**config.mk**
```make
export PLATFORM = ihp-sg13g2
export DESIGN_NAME = serial_subtractor
export DESIGN_NICKNAME = d
export VERILOG_FILES = /design/src/rtl/serial_subtractor_pkg.sv /design/src/rtl/serial_subtractor_fs.sv /design/src/rtl/serial_subtractor.sv
export SDC_FILE = /design/constraint.sdc
export NUM_CORES = 1
export LEC_CHECK = 0
export BUFFER_PORTS_ARGS = -buffer_cell sg13g2_buf_4
export CAP_MARGIN = 30
export CORE_ASPECT_RATIO = 0.5
export CORE_MARGIN = 17
export CORE_UTILIZATION = 40
export DETAILED_ROUTE_END_ITERATION = 8
export PLACE_DENSITY = 0.69
export SETUP_SLACK_MARGIN = 0.15
export SLEW_MARGIN = 5
export SYNTH_ARGS = -nofsm -noshare
export SYNTH_HDL_FRONTEND = slang
export SYNTH_HIERARCHICAL = 1
export SYNTH_SLANG_ARGS = --single-unit
```
**constraint.sdc**
```tcl
create_clock -name clk -period 0.95 [get_ports clk]
set_input_delay 0.19 -clock clk [delete_from_list [all_inputs] [get_ports clk]]
set_output_delay 0.19 -clock clk [all_outputs]
set_load 0.01 [all_outputs]
```
**src/rtl/serial_subtractor_pkg.sv**
```systemverilog
// Shared types and helpers for the bit-serial subtractor.
// State encoding and counter-width function.
package serial_subtractor_pkg;

  typedef enum logic [1:0] {
    IDLE = 2'd0,
    RUN  = 2'd1,
    DONE = 2'd2
  } state_e;

  function automatic int clog2(input int v);
    int r;
    r = 0;
    for (int i = 0; i < 32; i++) begin
      if ((64'd1 << i) < 64'(v)) r = i + 1;
    end
    return r;
  endfunction

endpackage

```
**src/rtl/serial_subtractor_fs.sv**
```systemverilog
// 1-bit combinational full-subtractor cell: x - y - borrow_in.
// Ports: diff, borrow_out (out); x, y, borrow_in (in).
module full_subtractor (
  output logic diff,
  output logic borrow_out,
  input  logic x,
  input  logic y,
  input  logic borrow_in
);

  assign diff       = x ^ y ^ borrow_in;
  assign borrow_out = (~x & y) | (~(x ^ y) & borrow_in);

endmodule

```
**src/rtl/serial_subtractor.sv**
```systemverilog
// Bit-serial subtractor, LSB first: diff = a - b - borrow_in.
// Ports: clk, rst_n, start, a, b, borrow_in; busy, done, diff, borrow_out.
module serial_subtractor
  import serial_subtractor_pkg::*;
#(
  parameter int WIDTH = 8
) (
  input  logic             clk,
  input  logic             rst_n,
  input  logic             start,
  input  logic [WIDTH-1:0] a,
  input  logic [WIDTH-1:0] b,
  input  logic             borrow_in,
  output logic             busy,
  output logic             done,
  output logic [WIDTH-1:0] diff,
  output logic             borrow_out
);

  localparam int CW = (clog2(WIDTH) < 1) ? 1 : clog2(WIDTH);
  localparam logic [CW-1:0] LAST = CW'(WIDTH - 1);

  state_e           state_q, state_d;
  logic [WIDTH-1:0] a_sh_q, a_sh_d;
  logic [WIDTH-1:0] b_sh_q, b_sh_d;
  logic [WIDTH-1:0] res_q, res_d;
  logic [WIDTH-1:0] diff_q, diff_d;
  logic [CW-1:0]    cnt_q, cnt_d;
  logic             brw_q, brw_d;
  logic             bout_q, bout_d;
  logic             busy_q, done_q;

  logic             cell_d;
  logic             cell_bo;
  logic [WIDTH-1:0] res_sh;

  full_subtractor u_cell (
    .diff       (cell_d),
    .borrow_out (cell_bo),
    .x          (a_sh_q[0]),
    .y          (b_sh_q[0]),
    .borrow_in  (brw_q)
  );

  // New bit enters at the MSB so the LSB-first stream lands in place.
  if (WIDTH == 1) begin : g_w1
    assign res_sh = cell_d;
  end else begin : g_wn
    assign res_sh = {cell_d, res_q[WIDTH-1:1]};
  end

  always_comb begin
    state_d = state_q;
    a_sh_d  = a_sh_q;
    b_sh_d  = b_sh_q;
    res_d   = res_q;
    brw_d   = brw_q;
    cnt_d   = cnt_q;
    diff_d  = diff_q;
    bout_d  = bout_q;
    unique case (state_q)
      IDLE: begin
        if (start) begin
          state_d = RUN;
          a_sh_d  = a;
          b_sh_d  = b;
          brw_d   = borrow_in;
          cnt_d   = '0;
        end
      end
      RUN: begin
        a_sh_d = a_sh_q >> 1;
        b_sh_d = b_sh_q >> 1;
        res_d  = res_sh;
        brw_d  = cell_bo;
        cnt_d  = cnt_q + 1'b1;
        if (cnt_q == LAST) begin
          state_d = DONE;
          diff_d  = res_sh;
          bout_d  = cell_bo;
        end
      end
      DONE: begin
        state_d = IDLE;
      end
      default: begin
        state_d = IDLE;
      end
    endcase
  end

  always_ff @(posedge clk or negedge rst_n) begin
    if (!rst_n) begin
      state_q <= IDLE;
      a_sh_q  <= '0;
      b_sh_q  <= '0;
      res_q   <= '0;
      brw_q   <= 1'b0;
      cnt_q   <= '0;
      diff_q  <= '0;
      bout_q  <= 1'b0;
      busy_q  <= 1'b0;
      done_q  <= 1'b0;
    end else begin
      state_q <= state_d;
      a_sh_q  <= a_sh_d;
      b_sh_q  <= b_sh_d;
      res_q   <= res_d;
      brw_q   <= brw_d;
      cnt_q   <= cnt_d;
      diff_q  <= diff_d;
      bout_q  <= bout_d;
      // Flags come straight from flops, decoded from next state.
      busy_q  <= (state_d == RUN);
      done_q  <= (state_d == DONE);
    end
  end

  assign busy       = busy_q;
  assign done       = done_q;
  assign diff       = diff_q;
  assign borrow_out = bout_q;

endmodule

```
# == After elaboration in Yosys (flattened, before gate mapping) ==
# Cells that the tools add are included.
# word_totals
register_bits,41
input_bits,20
# classes
n_addsub,1
n_eq_ne,5
mux,11
n_bitwise,7
reduce_logical,4
# op_table
cell,count
one-hot mux 8 bit (2 select lines),2
two-way mux 8 bit,2
one-hot mux 3 bit (2 select lines),1
"equality test 2 x 1 -> 1 bit, second input constant",2
two-way mux 2 bit,2
one-hot mux 2 bit (2 select lines),1
AND reduction 2 bit,2
"adder 3 x 1 -> 3 bit, second input constant",1
"equality test 3 bit, second input constant",1
two-way mux 3 bit,1
AND 1 bit,2
"equality test 2 bit, second input constant",1
zero test 2 bit,1
"inequality test 2 bit, second input constant",1
NOT 1 bit,2
one-hot mux 1 bit (2 select lines),1
nonzero test 2 bit,1
bitwise XOR 1 bit,2
two-way mux 1 bit,1
OR 1 bit,1

# == Depth between registers and ports, before layout ==
# Gate-level depths: netlist of the first run.
# logic_depth
depth_word,5
mapped_depth,5

# == Modules after synthesis ==
# The synthesis of the first run kept the hierarchy.
# modules_own_cells
module,instances,cells_per_inst,area_each_um2
serial_subtractor,1,138,3032.6
full_subtractor,1,5,52.6

# == Least setup slack after synthesis of the first run ==
# Ideal clock, no wire load.
# synth_path
kind,register to register
startpoint,"register, netlist name busy"
endpoint,register bout_q (netlist: borrow_out)
setup_ns,0.122
arrival_time_ns,0.714
required_ns,0.828
slack_ns,0.114
path_stages_with_launch,5
path_buffers,1
synth_period_minus_slack_ns,0.836
path_cell_list,dfrbpq_1 > inv_4 > nor4_2 > buf_8 > mux2_1
# synth_rtl
item,line,source
end signal: assignment,serial_subtractor.sv:112,bout_q <= bout_d;
end: declaration,serial_subtractor.sv:30,"logic bout_q, bout_d;"

# == Worst setup path after layout of the first run ==
# layout_path
startpoint,register cnt_q[0]
endpoint,register diff_q[0] (netlist: diff[0])
# layout_via
elab_chain_cells,2
# layout_lines
item,line,source
start: declaration,serial_subtractor.sv:28,"logic [CW-1:0] cnt_q, cnt_d;"
start signal: assignment,serial_subtractor.sv:110,cnt_q <= cnt_d;
equality test 3 bit,serial_subtractor.sv:77,if (cnt_q == LAST) begin
AND reduction 2 bit (no source line),n/a,
end signal: assignment,serial_subtractor.sv:111,diff_q <= diff_d;
end: declaration,serial_subtractor.sv:27,"logic [WIDTH-1:0] diff_q, diff_d;"
# Every way passes these cells.
# A chain may end at the register's enable or synchronous reset.

==> results.py, run 1 <==
metrics = {
    "run_status": {
        "status": "complete, no violations",
    },
    "die": {
        "coreArea_sq_um": 7022,
        "ios": 31,
        "start_util_pct": 43.95,
        "taps": 0,
        "rows": 15,
        "die_area_sq_um": 15210,
        "die_h_um": 96.11,
        "die-width_um": 158.2,
    },
    "flow_run": {
        "cap_violations": 0,
    },
    "timing": {
        "fin_tns_setup_ps": 0,
        "period_share_pct": 92.85,
        "tightestPinTransition_ps": 183.9,
        "drv_fanout": 0,
        "timing.fmax_ghz": 1.134,
        "hold_viol": 0,
        "period_needed_ps": 882.1,
        "skew_ps": 5.569,
        "grt_setup_unrepaired": "true",
        "slew_violations": 0,
        "fin_hold_ws_ps": 175.1,
        "setup_viol_count_final": 0,
        "slew_headroom_pct": 92.67,
    },
    "pwr": {
        "swShare_pct": 23.20,
        "p_switching_mw": 1.379,
        "p_total_mw": 5.943,
        "internal_power_mw": 4.564,
        "seqPwrFrac_pct": 58.3,
        "power.static_leakage_nw": 223.7,
        "p_clk_share_pct": 12.9,
        "pwr-share-comb_pct": 28.7,
        "p_per_area_nw_per_um2": 1519,
        "ir_worst_vdd_mv": 12.93,
    },
    "yosys": {
        "seq_area_frac_synth_pct": 60.34,
        "syn_area_sq_um": 3086,
        "ys_types": 20,
        "yosysTopAreaCell": "dfrbpq_1",
        "synth-seq-cells": 38,
        "synth_mux_area_share_pct": 10.59,
        "synth.avg_cell_area_sq_um": 21.58,
        "yosysTopAreaCellShare_pct": 60.34,
        "synth_cells": 143,
        "synth_area_leaders": "dfrbpq_1 (60%), mux2_1 (11%), a22oi_1 (10%)",
        "synth_xor_area_share_pct": 0.9410,
        "ys_warn_count": 4,
        "synth-compound-area-share_pct": 18.14,
        "synth_nets": 163,
        "synth-simple-area-share_pct": 4.822,
        "synth_comb_area_leader": "compound AO/OA/AOI/OAI gates",
    },
    "grt": {
        "grt_max_degree": 9,
        "antenna_found_initial": 0,
        "grt_usage_pct": 5.136,
        "overflow": 0,
        "grt_pass1_wl_um": 8632,
        "grt_pass1_vias": 1385,
    },
    "critical_path": {
        "cp-start-kind": "flip-flop",
        "critPathBufInv": 1,
        "crit_path_top_delay_cell": "dfrbpq_2",
        "path_max_fanout": 2,
        "arrival_ps": 990,
        "critical_path.top_delay_family": "simple AND/OR/NAND/NOR gates",
        "slowest_delay_ps": 200,
        "required_ps": 1060,
        "crit_chain": "nand2_2 -> nor4_2 -> buf_2 -> mux2_1",
        "critPathKind": "reg2reg",
        "crit_path_end_kind": "flip-flop",
    },
    "placed_design": {
        "dp_hpwl_um": 4014,
        "port_buffers": 30,
        "gp_congestion": 0.4669,
        "dp.cells": 187,
    },
    "routing": {
        "wl_per_cell_um": 25.67,
        "post-route-drc-count": 0,
        "first_pass_iters": 4,
        "totalWireLength_um": 5390,
        "vias": 1292,
        "viasPerCell": 6.152,
        "antenna_left": 0,
        "drt-initial-drc-count": 78,
    },
    "cts": {
        "cts_htree_levels": 3,
        "cts_root_buffer": "buf_4",
        "cts_max_path_buffers": 2,
        "tritoncts": "done",
        "cts-buffers-inserted": 9,
        "clk_pin_slew_ps": 40,
        "cts_sinks": 38,
        "insertion_delay_ps": 220,
    },
    "cells_and_area": {
        "nets": 226,
        "final_cell_mix": "buf_4 (41), dfrbpq_1 (34), a22oi_1 (29)",
        "nFillCells": 370,
        "multiInputGateArea_sq_um": 1065,
        "regArea_sq_um": 1869,
        "final_cells": 210,
        "utilization_pct": 55.74,
        "num_antenna_cells": 0,
        "syn_to_final_growth_pct": 26.81,
        "final_common_cell": "buf_4",
        "drive_above_1_share_pct": 30.95,
    },
    "worst_hold_path": {
        "hold_path_class": "in2async",
    },
}
==> final cells by class <==
class / count / share of cell area (%)
flip-flops and latches: 38 / 47.75
multi-input cells: 91 / 27.21
repair buffers: 62 / 19.94
clock buffers: 13 / 4.080
inverters: 4 / 0.7418
clock inverters: 2 / 0.2782
==> cells in the mapped netlist <==
cell type and count:
buf_2 5, nor2_1 2, nand2b_1 1, inv_1 2, dfrbpq_1 38, nand2_2 1, a22oi_1 29, inv_4 1
buf_1 2, xnor2_1 2, or2_1 1, nor4_2 1, buf_8 3, nor2b_1 2, mux2_1 18, nor2b_2 2
o21ai_1 27, nand2_1 3, inv_2 1, nor3_1 2
==> worst paths after layout <==
path | from | endpoint | slack, ps | depth (start not counted)
min in group clk | b[7] | b_sh_q[7] | 180 | 3
worst max-delay path | cnt_q[0] | diff[0] | 70 | 4
worst min-delay path | rst_n | b_sh_q[3] | 180 | 1
worst max register to register | cnt_q[0] | diff[0] | 70 | 4
worst min register to register | b_sh_q[2] | b_sh_q[2] | 300 | 2
max in group asynchronous | rst_n | busy | 470 | 3
==> power by group through the flow <==
stage	Clock (mW)	Combinational, mW	Sequential (mW)
3_3_place_gp	0	1.45	3.49
4_1_cts	0.790	1.54	3.48
5_1_grt	0.864	1.88	3.53
2_1_floorplan	0	0.975	3.45
3_5_place_dp	0	1.48	3.51
6_report	0.769	1.71	3.47
==> worst register-to-register path: cells and delay by family (launching register included) <==
family	cells	stage delay, ps
buffers and inverters	1	140
flip-flops	1	200
multiplexers	1	160
AND/OR/NAND/NOR	2	270
==> metrics by stage <==
stage	setup WS, ps	cell area, sq um
floorplan	154.5	3090
global placement	92.82	3600
detailed placement	57.66	3600
CTS	59.15	3805
global route	9.754	3914
finish	67.90	3914
==> registers in the layout, indices dropped and copies added, names as in the netlist <==
name and cells:
brw_q 1, b_sh_q 8, res_q 7, a_sh_q 8, cnt_q 3, diff 8
busy 1, borrow_out 1, done 1
==> timing repair <==
item / in CTS / in global routing
hold buffers: 0 / 0
endpoints found under the setup margin: 33 / 36
gates resized for setup: 5 / 15
setup buffers: 3 / 5
pin swaps: 2 / 2
cloned: 0 / 0
==> routing by layer <==
layer | part of all wire [%] | vias to the layer above | wire length, um | global-route usage, %
Metal3 | 42 | 16 | 2253 | 7.783
Metal2 | 57 | 579 | 3075 | 13.35
Metal1 | - | 697 | - | -
Metal5 | 0 | - | 0 | 0
Metal4 | 1.2 | 0 | 62 | 0
==> cells by family after synthesis <==
logic type	Yosys count
compound gates	56
flops	38
mux	18
simple gates	15
buf+inv	14
xor+xnor	2
(Power assumes the default switching activity.)
==> inputs of run 2 (changes only) <==
Settings changed: PLACE_DENSITY 0.69 to default.
==> run 2 against run 1 <==
Net effect: critical endpoint is now a_sh_q[5]; first-iteration DRC count is 5.1% lower; core utilization is 1.5 points higher; largest cell class unchanged; clock skew is 0.88 ps lower; cell count is 0.95% higher; cell area is 2.6% higher; setup slack better by 24 ps; clock power is 2% higher; worst hold slack worse by 1.4 ps; highest routed layer is now Metal5; sequential cell count stayed put; largest power group unchanged; power is 1.9% higher.
==> results.py, run 2 (same netlist as run 1, synthesis figures left out) <==
metrics = {
    "run_status": {
        "status": "complete, no violations",
    },
    "critical_path": {
        "reg2regPathDepth": 5,
        "r2r-start": "busy",
        "crit_chain": "buf_8 -> nor2b_2 -> buf_4 -> a22oi_1 -> o21ai_1",
        "arrival_ps": 950,
        "path_max_fanout": 7,
        "endpoint": "a_sh_q[5]",
        "required_ps": 1040,
        "crit_path_start": "busy",
        "cp-start-kind": "flip-flop",
        "crit_path_top_delay_cell": "dfrbpq_2",
        "reg2reg_slack_ps": 90,
        "critPathKind": "reg2reg",
        "timing.rr.end": "a_sh_q[5]",
        "slowest_delay_ps": 220,
        "crit_path_end_kind": "flip-flop",
    },
    "timing": {
        "period_needed_ps": 858.0,
        "timing.fmax_ghz": 1.166,
        "hold_viol": 0,
        "tightestPinTransition_ps": 162.5,
        "slew_violations": 0,
        "skew_ps": 4.689,
        "setup_viol_count_final": 0,
        "fin_tns_setup_ps": 0,
        "drv_fanout": 0,
        "grt_setup_unrepaired": "true",
        "slew_headroom_pct": 93.52,
        "period_share_pct": 90.32,
    },
    "routing": {
        "vias": 1301,
        "antenna_left": 0,
        "wl_per_cell_um": 26.67,
        "metal3RoutedLength_um": 2447,
        "drt-initial-drc-count": 74,
        "first_pass_iters": 4,
        "wl_metal4_um": 157,
        "wl_metal2_um": 3036,
        "viasPerCell": 6.137,
        "totalWireLength_um": 5654,
        "post-route-drc-count": 0,
    },
    "flow_run": {
        "cap_violations": 0,
    },
    "cells_and_area": {
        "nets": 227,
        "final_common_cell": "buf_4",
        "final_area_sq_um": 4017,
        "drive_above_1_share_pct": 33.96,
        "syn_to_final_growth_pct": 30.16,
        "num_antenna_cells": 0,
        "final_cell_mix": "buf_4 (43), dfrbpq_1 (33), a22oi_1 (29)",
        "nFillCells": 365,
    },
    "grt": {
        "grt_pass1_vias": 1364,
        "antenna_found_initial": 0,
        "grt_pass1_wl_um": 8820,
        "grt_max_degree": 9,
        "grt_usage_pct": 5.248,
        "overflow": 0,
    },
    "cts": {
        "cts-buffers-inserted": 9,
        "insertion_delay_ps": 220,
        "tritoncts": "done",
        "cts_root_buffer": "buf_4",
        "cts_sinks": 38,
        "clk_pin_slew_ps": 40,
        "ctsHoldBuffers": 0,
        "cts_max_path_buffers": 2,
        "cts_htree_levels": 3,
    },
    "pwr": {
        "p_switching_mw": 1.410,
        "p_clk_share_pct": 12.9,
        "p_per_area_nw_per_um2": 1508,
        "seqPwrFrac_pct": 57.2,
        "internal_power_mw": 4.649,
        "pwr-share-comb_pct": 29.9,
        "swShare_pct": 23.27,
        "power.static_leakage_nw": 220.2,
        "ir_worst_vdd_mv": 15.07,
    },
    "die": {
        "die-width_um": 158.2,
        "die_h_um": 96.11,
        "die_area_sq_um": 15210,
        "taps": 0,
        "coreArea_sq_um": 7022,
        "start_util_pct": 43.95,
        "rows": 15,
        "ios": 31,
    },
    "worst_hold_path": {
        "hold_path_class": "in2reg",
    },
    "placed_design": {
        "dp_hpwl_um": 3995,
        "port_buffers": 30,
        "postPlaceCellArea_sq_um": 3631,
        "gp_congestion": 0.4678,
    },
}
==> run 2: changes by cell type in the layout (fill, tap and decap cells not counted), sizes merged <==
cell	before	now
buf	75	77
==> run 2: final cells by class <==
type | count | area (sq um) | share of cell area, %
sequential | 38 | 1871 | 46.57
clock buffer | 14 | 166.9 | 4.155
clock inverter | 2 | 10.89 | 0.2710
inverter | 4 | 32.66 | 0.8130
timing repair buffer | 63 | 863.7 | 21.50
multi-input combinational | 91 | 1072 | 26.69
==> run 2: power by group through the flow <==
stage / clock network, mW / registers, mW / logic [mW]
2_1_floorplan: 0 / 3.45 / 0.975
3_3_place_gp: 0 / 3.46 / 1.52
3_5_place_dp: 0 / 3.48 / 1.55
4_1_cts: 0.803 / 3.46 / 1.75
5_1_grt: 0.879 / 3.54 / 1.98
6_report: 0.782 / 3.46 / 1.81
==> run 2: timing repair <==
action | CTS | global route
pin swaps | 2 | 4
setup buffers | 4 | 3
gates resized for setup | 24 | 8
setup endpoints to repair | 37 | 38
==> run 2: worst min-delay path by stage <==
stage,endpoint,depth (start not counted),slack [ps],start
floorplan,b_sh_q[1],2,270,b_sh_q[1]
global placement,b_sh_q[2],2,280,b_sh_q[2]
detailed placement,done,1,290,done
CTS,brw_q,3,160,borrow_in
global route,a_sh_q[2],3,150,a[2]
finish,a_sh_q[2],3,170,a[2]
==> run 2: critical path: cells and delay by family (launching register included) <==
| family | cells | cell delay, ps |
|---|---|---|
| buf+inv | 2 | 240 |
| simple gates | 1 | 150 |
| flops | 1 | 220 |
| compound gates | 2 | 130 |
==> run 2: layer usage <==
layer / global-route usage [%] / up-vias / part of all wire (%)
Metal2: 12.75 / 557 / 54
Metal4: 0 / 2 / 2.8
Metal1: - / 704 / -
Metal5: 0 / - / 0.23
Metal3: 8.656 / 38 / 43
==> run 2: metrics by stage <==
stage	hold slack [ps]	worst slack, ps	power, mW	std cells	utilization (%)
floorplan	270.5	154.5	4.423	143	-
global placement	281.1	67.66	4.978	189	51.71
detailed placement	289.1	15.16	5.030	189	51.71
CTS	164.1	90.88	6.012	209	56.25
global route	147.8	42.59	6.390	212	57.21
finish	173.7	92.00	6.058	212	57.21
==> inputs of run 3 (changes only) <==
Settings changed: ABC_AREA from default to 1, SETUP_SLACK_MARGIN 0.15 to 0.3.
==> run 3 against run 2 <==
Net effect: combinational power rose by 57%; via count rose by 19%; synthesized area rose by 5.2%; clock skew rose by 2.4 ps; core utilization rose by 2.5 points; sequential power barely moved; fmax rose by 2.3%; non-clock buffer count rose by 21; synthesized cell count rose by 46%; largest cell class unchanged; largest power group unchanged; highest routed layer is now Metal4.
==> results.py, run 3 <==
metrics = {
    "worst_hold_path": {
        "min_from": "b[7]",
        "hold_path_class": "in2reg",
    },
    "pwr": {
        "power.static_leakage_nw": 227.8,
        "ir_worst_vdd_mv": 21.12,
        "p_per_area_nw_per_um2": 1552,
    },
    "cells_and_area": {
        "nFillCells": 408,
        "final_cells": 300,
        "drive_above_1_share_pct": 34.00,
        "multiInputGateArea_sq_um": 1245,
        "syn_to_final_growth_pct": 40.95,
        "regArea_sq_um": 1889,
        "nets": 315,
        "utilization_pct": 59.73,
        "final_area_sq_um": 4578,
        "final_cell_mix": "nand2_1 (57), nand3_1 (44), buf_1 (38)",
        "num_antenna_cells": 0,
        "final_common_cell": "nand2_1",
    },
    "critical_path": {
        "cp-start-kind": "flip-flop",
        "critical_path.top_delay_family": "flip-flops",
        "reg2reg_slack_ps": 130,
        "crit_chain": "buf_1 -> buf_8",
        "arrival_ps": 650,
        "timing.rr.end": "diff[6]",
        "crit_path_end_kind": "primary output",
        "crit_path_top_delay_cell": "dfrbpq_2",
        "path_max_fanout": 4,
        "critPathKind": "reg2out",
        "endpoint": "done",
        "slowest_delay_ps": 230,
        "worst-path-stages": 2,
        "r2r-start": "busy",
        "crit_path_start": "done",
        "required_ps": 760,
        "reg2regPathDepth": 6,
        "critPathBufInv": 2,
    },
    "routing": {
        "viasPerCell": 5.167,
        "antenna_left": 0,
        "post-route-drc-count": 0,
        "vias": 1550,
        "wl_per_cell_um": 20.77,
        "first_pass_iters": 4,
        "drt-initial-drc-count": 87,
        "totalWireLength_um": 6230,
    },
    "timing": {
        "setup_viol_count_final": 0,
        "grt_setup_unrepaired": "true",
        "skew_ps": 7.098,
        "period_needed_ps": 838.5,
        "period_share_pct": 88.26,
        "hold_viol": 0,
        "drv_fanout": 0,
        "slew_headroom_pct": 90.99,
        "fin_tns_setup_ps": 0,
        "tightestPinTransition_ps": 225.8,
        "timing.fmax_ghz": 1.193,
        "slew_violations": 0,
    },
    "grt": {
        "grt_max_degree": 9,
        "grt_usage_pct": 5.648,
        "antenna_found_initial": 0,
        "overflow": 0,
        "grt_pass1_wl_um": 10060,
        "grt_pass1_vias": 1671,
    },
    "yosys": {
        "yosysTopAreaCellShare_pct": 57.32,
        "synth_flop_cell": "dfrbpq_1",
        "synth_cells": 209,
        "seq_area_frac_synth_pct": 57.32,
        "ys_warn_count": 4,
        "yosys.cell_count.top_type": "nand2_1",
        "synth.avg_cell_area_sq_um": 15.54,
        "synthTopCellsByCount": "nand2_1 (68), nand3_1 (44), dfrbpq_1 (38)",
        "yosysTopAreaCell": "dfrbpq_1",
        "syn_area_sq_um": 3248,
        "synth-seq-cells": 38,
        "synth_area_leaders": "dfrbpq_1 (57%), nand2_1 (15%), nand3_1 (12%)",
        "synth_nets": 229,
        "ys_types": 15,
    },
    "cts": {
        "clk_pin_slew_ps": 40,
        "cts_max_path_buffers": 2,
        "cts_htree_levels": 3,
        "cts-buffers-inserted": 9,
        "cts_root_buffer": "buf_4",
        "cts_sinks": 38,
        "tritoncts": "done",
        "insertion_delay_ps": 220,
    },
    "placed_design": {
        "dp.cells": 253,
        "gp_congestion": 0.4831,
        "postPlaceCellArea_sq_um": 3861,
        "dp_hpwl_um": 4481,
        "port_buffers": 30,
    },
    "die": {
        "start_util_pct": 42.38,
        "die_h_um": 97.72,
        "ios": 31,
        "taps": 0,
        "die_area_sq_um": 15770,
        "rows": 16,
        "coreArea_sq_um": 7664,
        "die-width_um": 161.4,
    },
    "run_status": {
        "status": "complete, no violations",
    },
    "flow_run": {
        "cap_violations": 0,
    },
}
[run 3: changes by cell type in the layout (fill, tap and decap cells not counted), moves of 14 or more]
| cell | before | now |
|---|---|---|
| buf_4 | 43 | 29 |
| o21ai_1 | 27 | 9 |
| mux2_1 | 18 | 1 |
| nand3_1 | 0 | 44 |
| nand2_1 | 3 | 57 |
| nand2_2 | 1 | 16 |
| a22oi_1 | 29 | 0 |
| buf_1 | 18 | 38 |
[run 3: worst register-to-register path: cells and delay by family (launching register included)]
family	cells	stage delay, ps
DFF	1	220
and+or+nand+nor	3	250
buffers and inverters	3	230
[run 3: what timing repair did]
item | CTS | global route
endpoints found under the setup margin | 49 | 49
gates resized for setup | 45 | 9
setup buffers | 23 | 8
pin swaps | 21 | 7
hold buffers | 0 | 0
[run 3: logic make-up (layout without fill, tap and decap cells)]
logic type | after synthesis | count (layout) | share of synthesized area [%]
buf+inv | 27 | 118 | 6.201
compound gates | 11 | 11 | 3.073
mux | 1 | 1 | 0.5587
flops | 38 | 38 | 57.32
simple gates | 132 | 132 | 32.85
[run 3: worst min path at each step]
stage          depth (start not counted)  slack (ps)        end
3_5_place_dp                           2         280    diff[4]
3_3_place_gp                           2         280    diff[3]
4_1_cts                                3         120  a_sh_q[7]
6_report                               3         140  b_sh_q[7]
5_1_grt                                3         110  a_sh_q[7]
2_1_floorplan                          2         270  b_sh_q[5]
[run 3: layout make-up]
cell class | instances | share of cell area, %
inverter | 18 | 2.497
clock inverter | 2 | 0.2378
sequential | 38 | 41.26
clock buffer | 14 | 3.646
multi-input combinational | 144 | 27.19
timing repair buffer | 84 | 25.17
[run 3: through the flow]
stage / hold WS [ps] / worst slack (ps) / power, mW
global route: 109.0 / 55.80 / 7.537
floorplan: 268.8 / 199.8 / 4.768
global placement: 279.4 / 76.90 / 5.331
detailed placement: 282.0 / 32.14 / 5.394
CTS: 124.4 / 124.5 / 6.933
finish: 138.3 / 111.5 / 7.103
[run 3: per-layer routing]
layer	vias up	track usage [%]	part of all wire, %	wire length [um]
Metal1	880	-	-	-
Metal2	664	13.84	55	3455
Metal5	-	0	0	0
Metal3	6	9.346	44	2738
Metal4	0	0	0.58	36
[run 3: where the power goes]
group	internal [mW]	total, mW	switching [mW]
Combinational	1.61	2.85	1.24
Sequential	3.17	3.47	0.296
Clock	0.412	0.788	0.375
